==> src/rtl/uart_tx_arbiter.sv <==
// Round-robin sharing of one uart transmitter between NREQ byte producers.
// Holds send long enough for the baud domain, then waits for a donetx rising edge or a timeout.
module uart_tx_arbiter #(
    parameter int NREQ      = 4,
    parameter int CLK_FREQ  = 1000000,
    parameter int BAUD      = 9600,
    parameter int SEND_HOLD = CLK_FREQ / BAUD,
    parameter int TIMEOUT   = 16 * (CLK_FREQ / BAUD)
) (
    input  logic                    clk,
    input  logic                    rst,
    input  logic [NREQ-1:0]         req,
    input  logic [NREQ*8-1:0]       data,
    output logic [NREQ-1:0]         gnt,
    output logic [NREQ-1:0]         done,
    output logic                    err,
    output logic                    busy,
    output logic [$clog2(NREQ)-1:0] owner,
    output logic [7:0]              dintx,
    output logic                    send,
    input  logic                    donetx
);

    localparam int OWNER_W = $clog2(NREQ);
    localparam int CNT_MAX = (SEND_HOLD > TIMEOUT) ? SEND_HOLD : TIMEOUT;
    localparam int CNT_W   = $clog2(CNT_MAX + 1);

    localparam logic [CNT_W-1:0]   HOLD_LAST    = CNT_W'(SEND_HOLD - 1);
    localparam logic [CNT_W-1:0]   TIMEOUT_LAST = CNT_W'(TIMEOUT - 1);
    localparam logic [NREQ-1:0]    ONE          = NREQ'(1);
    localparam logic [OWNER_W-1:0] LAST_IDX     = OWNER_W'(NREQ - 1);

    typedef enum logic [1:0] {
        ST_IDLE,
        ST_SEND,
        ST_WAIT
    } state_t;

    state_t           state_reg;
    logic [CNT_W-1:0] cnt_reg;
    logic             donetx_prev_reg;

    logic [7:0]         data_arr [NREQ];
    logic [OWNER_W-1:0] winner;
    logic [OWNER_W-1:0] scan_idx;
    logic               found;
    logic               donetx_rise;

    generate
        for (genvar gi = 0; gi < NREQ; gi++) begin : g_data
            assign data_arr[gi] = data[8*gi +: 8];
        end
    endgenerate

    // Scan owner+1, owner+2, ... with wrap so the last owner has lowest priority.
    always_comb begin
        winner   = owner;
        found    = 1'b0;
        scan_idx = owner;
        for (int i = 0; i < NREQ; i++) begin
            scan_idx = (scan_idx == LAST_IDX) ? '0 : scan_idx + 1'b1;
            if (!found && req[scan_idx]) begin
                winner = scan_idx;
                found  = 1'b1;
            end
        end
    end

    // A donetx level left over from before WAIT is not a completion.
    assign donetx_rise = donetx && !donetx_prev_reg;

    always_ff @(posedge clk or negedge rst) begin
        if (!rst) begin
            state_reg       <= ST_IDLE;
            cnt_reg         <= '0;
            donetx_prev_reg <= 1'b0;
            gnt             <= '0;
            done            <= '0;
            err             <= 1'b0;
            busy            <= 1'b0;
            owner           <= LAST_IDX;
            dintx           <= 8'h00;
            send            <= 1'b0;
        end else begin
            donetx_prev_reg <= donetx;
            gnt             <= '0;
            done            <= '0;
            err             <= 1'b0;
            case (state_reg)
                ST_IDLE: begin
                    if (found) begin
                        owner     <= winner;
                        dintx     <= data_arr[winner];
                        gnt       <= ONE << winner;
                        send      <= 1'b1;
                        busy      <= 1'b1;
                        cnt_reg   <= '0;
                        state_reg <= ST_SEND;
                    end
                end
                ST_SEND: begin
                    if (cnt_reg == HOLD_LAST) begin
                        send      <= 1'b0;
                        cnt_reg   <= '0;
                        state_reg <= ST_WAIT;
                    end else begin
                        cnt_reg <= cnt_reg + 1'b1;
                    end
                end
                ST_WAIT: begin
                    // A completion on the final timeout cycle still counts as done.
                    if (donetx_rise) begin
                        done      <= ONE << owner;
                        busy      <= 1'b0;
                        cnt_reg   <= '0;
                        state_reg <= ST_IDLE;
                    end else if (cnt_reg == TIMEOUT_LAST) begin
                        err       <= 1'b1;
                        busy      <= 1'b0;
                        cnt_reg   <= '0;
                        state_reg <= ST_IDLE;
                    end else begin
                        cnt_reg <= cnt_reg + 1'b1;
                    end
                end
                default: begin
                    send      <= 1'b0;
                    busy      <= 1'b0;
                    cnt_reg   <= '0;
                    state_reg <= ST_IDLE;
                end
            endcase
        end
    end

endmodule
==> config.mk <==
export PLATFORM = asap7
export DESIGN_NAME = uart_tx_arbiter
export DESIGN_NICKNAME = d
export VERILOG_FILES = /design/src/rtl/uart_tx_arbiter.sv
export SDC_FILE = /design/constraint.sdc
export NUM_CORES = 1
export LEC_CHECK = 0
export BUFFER_PORTS_ARGS = -buffer_cell BUFx2_ASAP7_75t_R
export CAP_MARGIN = 25
export CORE_UTILIZATION = 40
export CORNER = TC
export CTS_BUF_LIST = BUFx8_ASAP7_75t_R
export DETAILED_ROUTE_END_ITERATION = 10
export PLACE_DENSITY = 0.79
export SETUP_SLACK_MARGIN = 5.0
export SYNTH_ARGS = -nofsm -noshare
export SYNTH_HDL_FRONTEND = slang
export SYNTH_SLANG_ARGS = --single-unit
==> constraint.sdc <==
# times in ps, capacitances in fF
create_clock -name clk -period 280 [get_ports clk]
set_clock_uncertainty 5 [all_clocks]
set_input_delay 42 -clock clk [delete_from_list [all_inputs] [get_ports clk]]
set_output_delay 42 -clock clk [all_outputs]
set_load 2 [all_outputs]
==> impl_results.md, run 1 <==
- WL M3: 312 um
- Max reg flops: 11
- Detail Placement HPWL: 477 um
- N_diodes: 0
- Seq/Total Area, Yosys: 44.8%
- Largest net degree at the start of global routing: 36
- Die Footprint: 112 um^2
- Final instance area: 40.4 um^2
- Synth Instances: 205
- Top cell type by total area after synthesis: DFFASRHQNx1
- DR DRC count: 0
- Initial core utilization: 41.4%
- Worst Setup Path Type: flop to flop
- DR iter-0 viols: 62
- Core ar.: 71.4 um^2
- Yosys top cell area share: 44.8%
- IO Port Bufs: 59
- Chip width: 10.6 um
- Warnings, synthesis: 1
- RSZ-0062 raised after global routing: yes
- DRT Pass-1 Iters: 3
- Clk sinks: 35
- Final #Nets: 371
- Inserted Clock Buffers: 5
- Clock transition at path regs: 15 ps
- CTS max path bufs: 2
- Pre-CTS setup slack: -4.05 ps
- Worst IR drop on VDD: 0.00478 V
- Total number of vias: 2303
- TritonCTS clock tree: built
- Max-cap violations: 0
- Status: complete, no violations
- Post-Syn Area per Cell: 0.144 um^2
- H-Tree Depth: 2
- Period Utilization, post-route: 98.7%
- Number of global-route vias before repair: 2284
- WP data required: 316 ps
- Dominant cells by area after synthesis: DFFASRHQNx1 (45%), AND2x2 (6.5%), AO21x1 (6.2%)
- Slew HR: 50.7%
- DRT M2 WL: 201 um
- Setup crit start kind: flop
- GRT Util Overall: 6.95%
- First-pass GRT wire length: 1020 um
- Slew Viols, Final: 0
- Util after Layout: 56.5%
- Flops & latches, synth: 35
- Share of cells above drive strength 1: 43.8%
- Final Critical Period: 276 ps
- Static leakage: 30.2 nW
- Final number of hold-violating endpoints: 0
- Yosys cell types: 35
- DR vias/cell: 5.83
- Hold WS: 10.5 ps
- Worst-path maximum fanout: 9
- Die height: 10.6 um
- I/O Pins: 60
- Placer congestion estimate: 0.557
- Post-DP Area: 38.5 um^2
- Final WS setup: 3.61 ps
- Achievable Freq: 3.62 GHz
- Area Growth Syn to Fin: 36.5%
- DRT antenna net count: 0
- Clock Latency Late Sink: 47 ps
- Routed WL per cell: 1.53 um
- GRT Residual Overflow: 0
- Setup violations, final: 0
- CP arrival: 313 ps
- Min-delay worst type: primary input to flop
- Endpoint type of the worst setup path: flop
- Worst-Margin Slew: 158 ps
- Rows: 31
- WL M4: 76 um
- Pwr dens: 18500 nW/um^2
- Synth Cell Area: 29.6 um^2
- Routed WL: 605 um
- CTS root buf: BUFx8
==> synthesized netlist by cell type, drive strengths merged <==
cell type  count
NAND2          7
NOR3           1
AOI211         1
OAI21          2
AND3          16
AND5           1
AOI22          1
XOR2           3
OA21           4
AO22           1
OR4            4
DFFASRHQN     35
OR5            2
AO221          9
NOR2           9
TIEHI          1
AO21          22
AOI21          3
AND2          30
AOI221         1
OAI22          1
OR3            7
INV           33
BUF            8
XNOR2          1
AND4           2
==> worst paths after layout <==
path | start | endpoint | slack (ps) | cells past startpoint
min | donetx | donetx_prev_reg | 11 | 2
min reg2reg | send | send | 51 | 1
max reg2reg | owner[1] | dintx[3] | 4 | 8
max in group asynchronous | rst | owner[1] | 180 | 1
min in group asynchronous | rst | cnt_reg[1] | 14 | 1
max | owner[1] | dintx[3] | 4 | 8
==> per-layer routing <==
| layer | vias to the layer above | GRT usage [%] | share of wire [%] |
|---|---|---|---|
| M7 | - | 0 | 0 |
| M1 | 907 | - | - |
| M5 | 0 | 1.47 | 2.5 |
| M6 | 0 | 0 | 0 |
| M2 | 1226 | 12.8 | 33 |
| M4 | 22 | 4.39 | 13 |
| M3 | 148 | 15.1 | 52 |
==> timing repair <==
item | 4_1_cts | 5_1_grt
gates cloned | 1 | 0
pin swaps | 1 | 5
setup buffers | 1 | 6
setup endpoints to repair | 12 | 16
endpoints found under the hold margin | 1 | 0
hold buffers | 1 | 0
gates resized for setup | 2 | 1
==> worst max-delay path, stage by stage (launching register included) <==
cell and delay, ps:
DFFASRHQNx1 61, BUFx3 25, AND2x4 18, AO21x2 27, AO221x1 33, BUFx6f 23, AND2x2 21, OA21x2 23
AO221x2 35
==> power by group <==
| part | leakage (nW) | internal, mW | switching, mW |
|---|---|---|---|
| registers | 5.48 | 0.174 | 0.0253 |
| clock network | 1.30 | 0.0628 | 0.0497 |
| logic | 23.5 | 0.224 | 0.210 |
| total | 30.2 | 0.461 | 0.285 |
==> cells in the final DEF (no fill, tap or decap), drive strengths merged, types with 2 or more instances in the layout <==
cell type and n:
BUF 98, INV 36, DFFASRHQN 35, TIEHI 35, AND2 30, AO21 22, AND3 16, NOR2 9
AO221 9, OR3 8, NAND2 7, OR4 4, OA21 4, AOI21 3, XOR2 3, AND4 2
OR5 2, OAI21 2
==> cell type report <==
cell class                      instances  area [um^2]
Clock buffer                            5        0.875
Sequential cell                        35         13.3
Tie cell                               35         1.53
Fill cell                             378         31.0
Multi-Input combinational cell        129         13.7
Inverter                               33         1.57
Clock inverter                          3        0.146
Timing Repair Buffer                   93         7.46
Tap cell                               62         1.81
==> per-stage QoR <==
step	instances	power (mW)	TNS, ps
after floorplan	239	0.518	-220
after global placement	378	0.604	0
after detailed placement	378	0.612	-9.26
after CTS	389	0.732	0
after global routing	395	0.775	-3.25
final	395	0.746	0
==> logic make-up after synthesis <==
logic type | share of synthesized area (%)
AOI/OAI and AO/OA | 17.2
DFF | 44.8
and+or+nand+nor | 26.4
buffers and inverters | 9.22
other | 0.148
xor gates and xnor gates | 2.17
No activity file was read; power rests on OpenSTA's default activity.
==> run 2: changes to the inputs <==
CELL_PAD_IN_SITES_DETAIL_PLACEMENT = 1   (was default)
CELL_PAD_IN_SITES_GLOBAL_PLACEMENT = 1   (was default)
PLACE_DENSITY = 0.9   (was 0.79)
clock period = 350 ps   (was 280 ps; I/O delays follow)
==> run 2 against run 1 <==
Effect of this change: first-iteration DRC count up 4.8%; largest cell class unchanged; largest power group unchanged; routed wire length grew 3.8%; critical path depth is 2 lower; count of clock-buffer cells in the layout is the same; global-route usage rose by 0.086 points; register-to-register slack better by 29 ps; sequential power down 16%; power shrank 26%; sequential cell count is the same; worst hold slack lost 7.3 ps.
==> impl_results.md, run 2 (same netlist as run 1, synthesis figures left out) <==
- Clock transition at path regs: 15 ps (about the same)
- Pre-CTS setup slack: 36.2 ps (was -4.05 ps)
- Final #Nets: 343 (was 371)
- Achievable Freq: 3.15 GHz (was 3.62 GHz)
- DR vias/cell: 6.01 (was 5.83)
- Reg2Reg Launch Point: cnt_reg[1] (was owner[1])
- H-Tree Depth: 2 (unchanged)
- Static leakage: 25.8 nW (was 30.2 nW)
- Max-cap violations: 0 (unchanged)
- First-pass GRT wire length: 1010 um (was 1020 um)
- Number of global-route vias before repair: 2122 (was 2284)
- Hold Path Sink: donetx_prev_reg (unchanged)
- Final WS setup: 33.0 ps (was 3.61 ps)
- Max reg flops: 11 (unchanged)
- Final instance area: 37.7 um^2 (was 40.4 um^2)
- CP arrival: 353 ps (was 313 ps)
- Cells on worst reg2reg path: 6 (was 8)
- Final number of hold-violating endpoints: 0 (unchanged)
- WP data required: 386 ps (was 316 ps)
- I/O Pins: 60 (unchanged)
- Util after Layout: 52.8% (was 56.5%)
- Initial core utilization: 41.4% (unchanged)
- Clk sinks: 35 (unchanged)
- Commonest non-fill, non-tap cell in the layout: BUFx2 (unchanged)
- Dpl cells: 359 (was 378)
- DRT antenna net count: 0 (unchanged)
- GRT Util Overall: 7.04% (was 6.95%)
- Design Power: 0.552 mW (was 0.746 mW)
- Detail Placement HPWL: 508 um (was 477 um)
- Worst-Margin Slew: 156 ps (was 158 ps)
- Hold WS: 3.25 ps (was 10.5 ps)
- CP startpoint: cnt_reg[1] (was owner[1])
- DRT Pass-1 Iters: 4 (was 3)
- Final Non-Filler Cells: 367 (was 395)
- Die height: 10.6 um (unchanged)
- Worst IR drop on VDD: 0.00313 V (was 0.00478 V)
- Routed WL per cell: 1.71 um (was 1.53 um)
- Placer congestion estimate: 0.523 (was 0.557)
- Slew Viols, Final: 0 (unchanged)
- Setup crit start kind: flop (unchanged)
- Die Footprint: 112 um^2 (unchanged)
- Rows: 31 (unchanged)
- Final Critical Period: 317 ps (was 276 ps)
- Slew HR: 51.4% (was 50.7%)
- Worst Hold Path Cells: 1 (was 2)
- Pwr dens: 14600 nW/um^2 (was 18500 nW/um^2)
- IO Port Bufs: 59 (unchanged)
- CTS root buf: BUFx8 (unchanged)
- Post-DP Area: 36.7 um^2 (was 38.5 um^2)
- Status: complete, no violations (unchanged)
- Period Utilization, post-route: 90.6% (was 98.7%)
- N_diodes: 0 (unchanged)
- Total number of vias: 2206 (was 2303)
- Setup TNS Final: 0 ps (unchanged)
- CTS max path bufs: 2 (unchanged)
- GRT Residual Overflow: 0 (unchanged)
- Resized cells post-CTS: 0 (was 2)
- Share of cells above drive strength 1: 38.7% (was 43.8%)
- R2R Path End: cnt_reg[4] (was dintx[3])
- Chip width: 10.6 um (unchanged)
- DR DRC count: 0 (unchanged)
- Largest net degree at the start of global routing: 36 (unchanged)
- Hold-fix buffers, CTS: 0 (was 1)
- DR iter-0 viols: 65 (was 62)
- TritonCTS clock tree: built (unchanged)
- Worst-path maximum fanout: 9 (unchanged)
- Setup Fix Bufs, Post-CTS: 0 (was 1)
- Inserted Clock Buffers: 5 (unchanged)
- Hold Path Origin: donetx (unchanged)
- R2R Setup Slk: 33 ps (was 4 ps)
- Endpoint type of the worst setup path: flop (unchanged)
- Routed WL: 628 um (was 605 um)
- Setup violations, final: 0 (unchanged)
- Most frequent cells in the layout: BUFx2 (59), DFFASRHQNx1 (35), TIEHIx1 (35) (was BUFx2 (60), DFFASRHQNx1 (35), TIEHIx1 (35))
- Worst Setup Path Type: flop to flop (unchanged)
- Fillers: 523 (was 378)
- Min-delay worst type: primary input to flop (unchanged)
- RSZ-0062 raised after global routing: no (was yes)
- Core ar.: 71.4 um^2 (unchanged)
- Area Growth Syn to Fin: 27.5% (was 36.5%)
- Clock Latency Late Sink: 47 ps (about the same)
run 2: power by group:
part / switching (mW) / internal (mW)
combinational: 0.151 / 0.144
sequential: 0.0282 / 0.139
clock: 0.0400 / 0.0503
total: 0.219 / 0.333
run 2: metal layers:
metal / routed length, um / track usage (%) / vias up
M7: 0 / 0 / -
M6: 0 / 0 / 0
M3: 312 / 14.2 / 126
M4: 81 / 4.72 / 24
M5: 16 / 1.59 / 0
M2: 217 / 14.0 / 1207
M1: - / - / 849
run 2: area by class of cell:
type,instances,area (um^2),area share [%]
tap,62,1.81,4.79
tie,35,1.53,4.06
inverter,33,1.57,4.17
multi-input combinational,128,13.5,35.9
clock buffer,5,0.875,2.32
timing repair buffer,66,4.97,13.2
clock inverter,3,0.146,0.387
sequential,35,13.3,35.2
run 2: how the worst max path moves through the flow:
| stage | to | slack [ps] | cells past startpoint |
|---|---|---|---|
| after floorplan | dintx[0] | 48 | 8 |
| after global placement | cnt_reg[7] | 40 | 6 |
| after detailed placement | cnt_reg[4] | 36 | 6 |
| after CTS | cnt_reg[4] | 34 | 6 |
| after global routing | cnt_reg[9] | 24 | 6 |
| final | cnt_reg[4] | 33 | 6 |
run 2: critical path, stage by stage, from the launching register on:
cell	delay [ps]
DFFASRHQNx1	75
OR4x1	50
NOR3x1	28
AND5x2	51
NOR2x1	19
OR3x2	51
AND2x2	29
